--- src/rtl/machine_timer_unit.sv ---
// Memory-mapped RISC-V machine timer: 64-bit mtime/mtimecmp, prescaled tick,
// registered 1-cycle register port and level timer-interrupt request.
module machine_timer_unit #(
  parameter logic [31:0] BASE_ADDR  = 32'h4000_0000,
  parameter int unsigned PRESCALE_W = 8
) (
  input  logic        clk,
  input  logic        rstN,
  input  logic        reqValid,
  input  logic        reqWE,
  input  logic [31:0] reqAddr,
  input  logic [31:0] reqWData,
  output logic        rspValid,
  output logic [31:0] rspData,
  output logic        rspErr,
  output logic        reqTimerInterrupt
);

  typedef enum logic [2:0] {
    REG_MTIME_LO = 3'd0,
    REG_MTIME_HI = 3'd1,
    REG_CMP_LO   = 3'd2,
    REG_CMP_HI   = 3'd3,
    REG_CTRL     = 3'd4
  } reg_sel_e;

  logic [63:0]           mtime;
  logic [63:0]           mtimecmp;
  logic [63:0]           mtime_next;
  logic [31:0]           hi_shadow;
  logic                  en;
  logic [PRESCALE_W-1:0] div;
  logic [PRESCALE_W-1:0] cnt;
  logic [PRESCALE_W-1:0] cnt_next;

  logic [31:0] offset;
  logic        hit;
  reg_sel_e    sel;
  logic        rd;
  logic        wr;
  logic        tick;
  logic [31:0] rd_data;

  // Byte lanes are ignored; only word offsets are decoded.
  logic unused_addr_bits;
  assign unused_addr_bits = ^reqAddr[1:0];

  assign offset = reqAddr - BASE_ADDR;

  // Address decode: only the five defined words inside the window are hits.
  always_comb begin
    hit = 1'b0;
    sel = REG_MTIME_LO;
    if ((offset[31:5] == '0) && (offset[4:2] <= 3'd4)) begin
      hit = 1'b1;
      sel = reg_sel_e'(offset[4:2]);
    end
  end

  assign rd   = reqValid && !reqWE && hit;
  assign wr   = reqValid &&  reqWE && hit;
  assign tick = en && (cnt == div);

  // Next mtime: a write to either half wins and suppresses that cycle's increment.
  always_comb begin
    mtime_next = mtime;
    if (wr && (sel == REG_MTIME_LO)) begin
      mtime_next[31:0] = reqWData;
    end else if (wr && (sel == REG_MTIME_HI)) begin
      mtime_next[63:32] = reqWData;
    end else if (tick) begin
      mtime_next = mtime + 64'd1;
    end
  end

  // Prescaler: counts 0..DIV while enabled, cleared when disabled or CTRL is written.
  always_comb begin
    cnt_next = cnt + 1'b1;
    if ((wr && (sel == REG_CTRL)) || !en || (cnt == div)) begin
      cnt_next = '0;
    end
  end

  // Read mux over pre-update state; MTIME_HI reads the snapshot, not live mtime.
  always_comb begin
    rd_data = '0;
    case (sel)
      REG_MTIME_LO: rd_data = mtime[31:0];
      REG_MTIME_HI: rd_data = hi_shadow;
      REG_CMP_LO:   rd_data = mtimecmp[31:0];
      REG_CMP_HI:   rd_data = mtimecmp[63:32];
      REG_CTRL: begin
        rd_data[31]             = en;
        rd_data[PRESCALE_W-1:0] = div;
      end
      default: rd_data = '0;
    endcase
  end

  // Timer state, control, snapshot and compare registers.
  always_ff @(posedge clk or negedge rstN) begin
    if (!rstN) begin
      mtime             <= '0;
      mtimecmp          <= '1;
      en                <= 1'b0;
      div               <= '0;
      cnt               <= '0;
      hi_shadow         <= '0;
      reqTimerInterrupt <= 1'b0;
    end else begin
      mtime             <= mtime_next;
      cnt               <= cnt_next;
      reqTimerInterrupt <= (mtime >= mtimecmp);
      if (wr && (sel == REG_CMP_LO)) mtimecmp[31:0]  <= reqWData;
      if (wr && (sel == REG_CMP_HI)) mtimecmp[63:32] <= reqWData;
      if (wr && (sel == REG_CTRL)) begin
        en  <= reqWData[31];
        div <= reqWData[PRESCALE_W-1:0];
      end
      if (rd && (sel == REG_MTIME_LO)) begin
        hi_shadow <= mtime[63:32];
      end else if (wr && (sel == REG_MTIME_HI)) begin
        hi_shadow <= reqWData;
      end
    end
  end

  // Registered response, one cycle after each request.
  always_ff @(posedge clk or negedge rstN) begin
    if (!rstN) begin
      rspValid <= 1'b0;
      rspData  <= '0;
      rspErr   <= 1'b0;
    end else begin
      rspValid <= reqValid;
      rspErr   <= reqValid && !hit;
      rspData  <= rd ? rd_data : '0;
    end
  end

endmodule

--- config.mk ---
export PLATFORM = ihp-sg13g2
export DESIGN_NAME = machine_timer_unit
export DESIGN_NICKNAME = d
export VERILOG_FILES = /design/src/rtl/machine_timer_unit.sv
export SDC_FILE = /design/constraint.sdc
export NUM_CORES = 1
export LEC_CHECK = 0
export ABC_CLOCK_PERIOD_IN_PS = 3300
export BUFFER_PORTS_ARGS = -buffer_cell sg13g2_buf_2
export CORE_MARGIN = 17
export CORE_UTILIZATION = 56
export DETAILED_ROUTE_END_ITERATION = 6
export PLACE_DENSITY = 0.86
export SYNTH_ARGS = -nofsm -noshare
export SYNTH_HDL_FRONTEND = slang
export SYNTH_SLANG_ARGS = --single-unit
--- constraint.sdc ---
create_clock -name clk -period 3.3 [get_ports clk]
set_clock_uncertainty 0.15 [all_clocks]
set_input_delay 0.33 -clock clk [delete_from_list [all_inputs] [get_ports clk]]
set_output_delay 0.33 -clock clk [all_outputs]
set_load 0.02 [all_outputs]
; ---- Word level (Yosys, flattened, before mapping)
; Cells that the tools add are included.
[op_classes]
addsub = 3
magnitude_cmp = 2
eq_ne = 6
mux = 13
bitwise_logic = 1
reduce_logical = 25
[op_table]
columns = cell, n
row1 = two-way mux 32 bit, 6
row2 = case mux 23 bit (4 select lines), 1
row3 = adder 64 x 1 -> 64 bit (second input constant), 1
row4 = >= comparator 64 bit, 1
row5 = two-way mux 64 bit, 1
row6 = case mux 8 bit (5 select lines), 1
row7 = subtractor 32 x 31 -> 32 bit (second input constant), 1
row8 = zero test 27 bit, 1
row9 = logical AND 1 bit, 13
row10 = adder 8 x 1 -> 8 bit (second input constant), 1
row11 = == test 8 bit, 1
row12 = two-way mux 8 bit, 1
row13 = == test 3 x 2 -> 1 bit (second input constant), 2
row14 = nonzero test 2 bit, 3
row15 = case mux 1 bit (5 select lines), 1
row16 = AND reduction 2 bit, 2
row17 = == test 3 x 1 -> 1 bit (second input constant), 1
row18 = == test 3 bit (second input constant), 1
row19 = less-or-equal comparator 3 bit (second input constant), 1
row20 = zero test 1 bit, 3
row21 = zero test 3 bit, 1
row22 = two-way mux 3 bit, 1
row23 = logical OR 1 bit, 2
row24 = != test 2 bit (second input constant), 1
row25 = other kinds (2), 2
[totals]
register_bits = 212
inputBits = 68
output_inout_bits = 35

; ---- Logic depth before layout (Yosys ltp)
; Gate-level depths: netlist (run 1).
[depth]
word_depth = 9
mapped_depth = 12

; ---- Worst setup path before layout (run 1)
; Ideal clock, no wire load.
[synth_timing]
path_type = input to register
start = input port reqAddr[8]
end = register div[4]
setup_ps = 122
arrival_ps = 1656
t_required_ps = 3028
slack_ps = 1372
stages = 9
cell_sequence = nor4_1 > nand4_1 > nor2_1 > buf_2 > and3_1 > buf_1 > and2_1 > buf_1 > mux2_1
[synth_between]
elab_chain_len = 6
[synth_lines]
columns = item, line
row1 = start: declaration, 11  ; input logic [31:0] reqAddr,
row2 = subtractor 32 x 31 -> 32 bit (*), 48  ; assign offset = reqAddr - BASE_ADDR;
row3 = zero test 27 bit (*), 54  ; if ((offset[31:5] == '0) && (offset[4:2] <= 3'd4)) begin
row4 = logical AND 1 bit (*), 54
row5 = two-way mux 3 bit / two-way mux 1 bit (equally long branches), 54
row6 = == test 3 bit / logical AND 1 bit (equally long branches), "116, 61"
row7 = logical AND 1 bit (*), 116  ; if (wr && (sel == REG_CTRL)) begin
row8 = end signal: assignment, 118  ; div <= reqWData[PRESCALE_W-1:0];
row9 = end: declaration, 32  ; logic [PRESCALE_W-1:0] div;
; Every way passes the cells marked *; elsewhere a longest branch is shown, timed or not.
; A chain may end at the register's enable or synchronous reset.

; ---- Final worst setup path (run 1)
[layout_timing]
start = register mtime[0]
end = register mtime[57]
[layout_between]
elab_chain_len = 3
[layout_lines]
columns = item, line
row1 = start: declaration, 27  ; logic [63:0] mtime;
row2 = start signal: assignment, 111  ; mtime <= mtime_next;
row3 = adder 64 x 1 -> 64 bit, 72  ; mtime_next = mtime + 64'd1;
row4 = two-way mux 64 bit, 71  ; end else if (tick) begin
row5 = two-way mux 32 bit, 69  ; end else if (wr && (sel == REG_MTIME_HI)) begin
; No other way between the ends. The select of a mux whose other input is x is not followed.

==> results of run 1 <==
## cell families (layout without fill, tap and decap cells)
kind of cell              after synthesis  after routing  synth area share, %
AOI/OAI and AO/OA                     480            480                21.47
xor gates and xnor gates               48             48                3.177
buffers and inverters                 207            329                6.892
DFF                                   212            212                47.36
muxes                                   8              8               0.6619
and+or+nand+nor                       526            526                20.44
## cell usage in the layout (no fill, tap or decap), types with 49 or more instances in the layout
| master | count |
|---|---|
| o21ai_1 | 213 |
| nand2_1 | 222 |
| nor2_1 | 73 |
| buf_1 | 149 |
| a22oi_1 | 120 |
| nand2b_1 | 49 |
| buf_2 | 104 |
| dfrbpq_1 | 212 |
| nand3_1 | 51 |
| a21oi_1 | 114 |
## power breakdown
group          switching [mW]  internal [mW]
registers            0.000567           3.43
logic                  0.0856         0.0382
clock network           0.745           1.34
total                   0.831           4.81
## area by class of cell
| type | instances | area (um^2) |
|---|---|---|
| Clock inverter | 1 | 10.89 |
| Multi-Input combinational cell | 1062 | 10040 |
| Fill cell | 1916 | 13950 |
| Timing Repair Buffer | 254 | 2041 |
| Inverter | 41 | 223.2 |
| Clock buffer | 33 | 1388 |
| Sequential cell | 212 | 10390 |
## synth_stat cells, types with 3 or more instances
master and instances:
nand2b_1 49, buf_1 146, a22oi_1 120, buf_4 6, and4_1 10, xnor2_1 23, and3_1 9, inv_1 41
nand3b_1 3, a221oi_1 11, nand4_1 31, and2_1 16, nand3_1 51, nor3_1 13, xor2_1 25, mux2_1 8
dfrbpq_1 212, o21ai_1 213, a21o_1 22, buf_2 13, nor2_2 3, or2_1 16, nor4_1 15, nand2_1 222
nor2_1 73, a21oi_1 114, or3_1 5, nor2b_1 4
## critical path, stage by stage (launching register included)
cell      delay [ns]
dfrbpq_1        0.27
nand3_1         0.31
nor3_2          0.35
nand4_1         0.18
buf_1           0.20
nor4_2          0.30
buf_1           0.20
nand4_1         0.19
a21oi_1         0.12
nand2b_1        0.08
a22oi_1         0.08
## flip-flops by register name, indices dropped and copies added (netlist names)
| name | count |
|---|---|
| mtimecmp | 64 |
| reqTimerInterrupt | 1 |
| mtime | 64 |
| hi_shadow | 32 |
| cnt | 8 |
| rspData | 32 |
| rspErr | 1 |
| div | 8 |
| rspValid | 1 |
| en | 1 |
## timing repair
item                                   CTS  global route
setup buffers                            0             0
endpoints found under the hold margin    1             0
hold buffers                             1             0
## through the flow
| step | cells | util, % | power, mW | hold WS [ns] |
|---|---|---|---|---|
| floorplan | 1481 | - | 3.496 | 0.1110 |
| global placement | 1568 | 59.61 | 3.582 | 0.1205 |
| detailed placement | 1568 | 59.61 | 3.585 | 0.1241 |
| CTS | 1603 | 63.33 | 5.645 | 0.04356 |
| global route | 1603 | 63.33 | 5.743 | 0.03724 |
| finish | 1603 | 63.33 | 5.644 | 0.05906 |
## worst max-delay path by stage
stage,start,to,slack (ns)
2_1_floorplan,reqAddr[8],div[4],1.37
3_3_place_gp,reqAddr[8],mtime[10],0.83
3_5_place_dp,reqAddr[9],mtime[11],0.71
4_1_cts,mtime[0],mtime[57],0.83
5_1_grt,mtime[0],mtime[57],0.59
6_report,mtime[0],mtime[57],0.75
## per-layer routing
| layer | share of wire [%] | wire [um] | vias to the layer above |
|---|---|---|---|
| Metal3 | 44 | 21020 | 558 |
| Metal5 | 0.0021 | 1 | - |
| Metal1 | - | - | 5573 |
| Metal4 | 6.8 | 3240 | 2 |
| Metal2 | 49 | 23470 | 5388 |
==> impl_metrics.yaml, run 1 <==
cts:
  clkSlewWorstSetupHoldPaths_ns: 0.03
  cts.root.buffer_cell: "buf_8"
  worstSkewPairLatency_ns: 0.30
  ctsResizeCount: 0
  clock_sinks: 212
  cts_tree: "built"
  clk_path_buf_depth: 3
  cts_buffers: 32
  ctsHtreeMaxLevel: 2
detailed_routing:
  first_pass_iters: 5
  route.detailed.drc: 0
  drt_iter0_drc: 1032
  ant_nets: 0
  wl_per_cell_um: 29.78
  viasPerCell: 7.187
  vias: 11520
  wl_mm: 47.74
timing:
  post-route-period-util_pct: 77.24
  finalMaxSlewViolations: 0
  drv_fanout: 0
  layout_min_cycle_time_ns: 2.549
  max_freq_ghz: 0.3923
  worst_slack_ns: 0.7512
  tns_ns: 0
  rsz0062_at_grt: "false"
  setup_violations: 0
  hold_viol_final: 0
  relSlewSlack_pct: 80.50
  worst_pin_slew_ns: 0.4890
setup_path:
  ff2ff_path_depth: 10
  cp-start-kind: "flip-flop"
  crit_fanout: 8
  rr_endpoint: "mtime[57]"
  rr_startpoint: "mtime[0]"
  ff2ff_setup_slack_ns: 0.75
  arrival_ns: 2.57
  crit_path_end_kind: "flip-flop"
  path_class: "flip-flop to flip-flop"
  required_ns: 3.33
placed_design:
  dp.final_hpwl_mm: 36.52
  gp_congestion: 0.6033
  dpl_cell_area_um2: 22670
  portBuffers: 100
  dp_slack_ns: 0.7097
pwr:
  p_leak_nw: 1013
  power_density_nw_per_um2: 234.3
  peakVddDrop_mv: 5.613
yosys:
  ys_types: 33
  avgSynthCellArea_um2: 14.81
  synth_nets: 1549
  ys_dominant_reg_cell: "dfrbpq_1"
  synth.area.top_cells: "dfrbpq_1 (47%), o21ai_1 (8.8%), nand2_1 (7.3%)"
  syn_area_um2: 21930
  synth_seq_cells: 212
  synthCells: 1481
  yosysSeqAreaShare_pct: 47.36
  yosysTopAreaCellShare_pct: 47.36
  yosysTopAreaCell: "dfrbpq_1"
  yosysWarnings: 1
job:
  cap_violations: 0
die:
  chipHeight_um: 231.9
  dieArea_um2: 53780
  initial_core_util_pct: 57.67
  die_w_um: 231.9
  rows: 51
  core_area_um2: 38030
  pin_count: 103
  taps: 0
global_routing:
  grt_max_degree: 9
  grt_use_metal2_pct: 28.76
  grt_overflow_total: 0
  track_usage_pct: 11.40
  grt_pass1_wl_mm: 74.79
  grt-busiest-layer: "Metal2"
  metal4_usage_pct: 0.2588
  grt_antenna_before_repair: 0
  first_global_vias: 11030
  globalRoutemetal3Util_pct: 17.80
min_path:
  hold_path_depth: 2
  whs_endpoint: "mtimecmp[57]"
  hp-class: "primary input to flip-flop"
  min-delay-start: "reqWData[25]"
layout:
  num_antenna_cells: 0
  layout.nets: 1671
  areaGrowthSynthToFinish_pct: 9.811
  final_area_um2: 24090
  drive_gt1_share_pct: 9.046
status:
  run_status: "completed"
Note: power is estimated with default switching activity, not from simulation.
==> run 2, diff against run 1 <==
Settings changed: ABC_CLOCK_PERIOD_IN_PS 3300 to 2500.
Clock period 3.3 ns to 2.5 ns, I/O delays scaled along.
==> impl_metrics.yaml, run 2 (synthesis gave the netlist of run 1 again) <==
status:
  run_status: "completed"
setup_path:
  arrival_ns: 2.24
  crit_path_end_kind: "flip-flop"
  cp-startpoint: "cnt[4]"
  path_class: "flip-flop to flip-flop"
  crit_fanout: 8
  required_ns: 2.53
  rr_startpoint: "cnt[4]"
  cp-start-kind: "flip-flop"
cts:
  cts.root.buffer_cell: "buf_8"
  ctsHtreeMaxLevel: 2
  cts_setup_buffers: 0
  cts_tree: "built"
  cts_buffers: 32
  clock_sinks: 212
  worstSkewPairLatency_ns: 0.31
  clk_path_buf_depth: 3
  clkSlewWorstSetupHoldPaths_ns: 0.03
die:
  taps: 0
  die_w_um: 231.9
  initial_core_util_pct: 57.67
  rows: 51
  chipHeight_um: 231.9
  pin_count: 103
  core_area_um2: 38030
  dieArea_um2: 53780
timing:
  drv_fanout: 0
  setup_violations: 0
  worst_pin_slew_ns: 0.3951
  hold_viol_final: 0
  finalMaxSlewViolations: 0
  tns_ns: 0
  relSlewSlack_pct: 84.24
  layout_min_cycle_time_ns: 2.216
  max_freq_ghz: 0.4513
  rsz0062_at_grt: "false"
  post-route-period-util_pct: 88.63
detailed_routing:
  wl_metal2_mm: 23.83
  wl_metal4_mm: 3.585
  drt_iter0_drc: 893
  ant_nets: 0
  wl_per_cell_um: 29.43
  wl_mm: 48.62
  viasPerCell: 7.085
  dr_wl_metal3_mm: 21.13
  first_pass_iters: 5
  route.detailed.drc: 0
  vias: 11700
min_path:
  min-delay-start: "reqWData[2]"
  hp-class: "primary input to flip-flop"
layout:
  top_regs: "mtime x64, mtimecmp x64"
  mostFrequentLayoutCell: "nand2_1"
  drive_gt1_share_pct: 9.867
  final_util_pct: 65.18
  final_cell_mix: "nand2_1 (222), o21ai_1 (213), dfrbpq_1 (212)"
  layout.nets: 1720
  fillers: 1851
  areaGrowthSynthToFinish_pct: 13.02
  num_antenna_cells: 0
pwr:
  pwr-share-comb_pct: 2.6
  p_seq_share_pct: 60.6
  p_sw_share_pct: 14.75
  peakVddDrop_mv: 7.652
  clock_power_share_pct: 36.8
  p_int_mw: 6.377
  switching_power_mw: 1.104
  p_leak_nw: 987.9
  total_power_mw: 7.482
  power_density_nw_per_um2: 301.8
global_routing:
  first_global_vias: 11110
  grt_pass1_wl_mm: 76.10
  track_usage_pct: 11.69
  grt_overflow_total: 0
  grt_antenna_before_repair: 0
  grt_max_degree: 9
placed_design:
  portBuffers: 100
  gp_congestion: 0.5935
  dp.final_hpwl_mm: 36.86
job:
  cap_violations: 0
run 2: changes by cell type in the layout (fill, tap and decap cells not counted):
cell	before	now
dlygate4sd3_1	1	29
buf_2	104	114
buf_4	0	6
buf_1	149	152
buf_8	5	7
run 2: final cells by class:
class                   count  area [um^2]  share of cell area, %
clock buffers              33         1388                  5.599
inverters                  41        223.2                 0.9002
repair buffers            303         2745                  11.07
multi-input cells        1062        10040                  40.49
flip-flops and latches    212        10390                  41.89
clock inverters             1        10.89                0.04391
run 2: stage by stage:
stage,hold slack (ns),cells,setup slack [ns],cell area (um^2)
2_1_floorplan,0.1110,1481,0.6504,21930
3_3_place_gp,0.1201,1589,0.3495,22920
3_5_place_dp,0.1254,1589,0.2175,22920
4_1_cts,0.00009981,1652,0.3265,24790
5_1_grt,0.003070,1652,0.1276,24790
6_report,0.01245,1652,0.2842,24790
run 2: critical path, cell delays in order, from the launching register on:
cell,delay [ns]
dfrbpq_1,0.23
xor2_1,0.13
nor4_1,0.24
nand3_1,0.35
a21oi_1,0.32
buf_1,0.22
buf_1,0.21
o21ai_1,0.11
o21ai_1,0.06
o21ai_1,0.07
run 2: power groups by stage:
stage | clock network, mW | logic (mW) | registers, mW
2_1_floorplan | 0 | 0.0385 | 4.58
3_3_place_gp | 0 | 0.159 | 4.57
3_5_place_dp | 0 | 0.164 | 4.57
4_1_cts | 2.75 | 0.193 | 4.53
5_1_grt | 2.88 | 0.210 | 4.53
6_report | 2.75 | 0.195 | 4.53
run 2: path summary, 6_finish.rpt:
| kind | cells after the start | to | slack [ns] |
|---|---|---|---|
| min in group asynchronous | 1 | mtimecmp[10] | 0.03 |
| max | 9 | mtime[0] | 0.28 |
| max in group asynchronous | 5 | cnt[2] | 1.41 |
| max reg2reg | 9 | mtime[0] | 0.28 |
| min reg2reg | 2 | hi_shadow[11] | 0.13 |
| min | 2 | mtimecmp[34] | 0.01 |
run 2: what timing repair did:
action,CTS,global route
hold endpoints to repair,51,0
hold buffers,29,0
setup endpoints to repair,0,0
gates resized for setup,0,0
run 2: routing by layer:
| layer | track usage [%] | vias up | part of all wire [%] |
|---|---|---|---|
| Metal2 | 29.33 | 5399 | 49 |
| Metal4 | 0.6066 | 12 | 7.4 |
| Metal5 | 0 | - | 0.16 |
| Metal3 | 18.11 | 612 | 43 |
| Metal1 | - | 5681 | - |
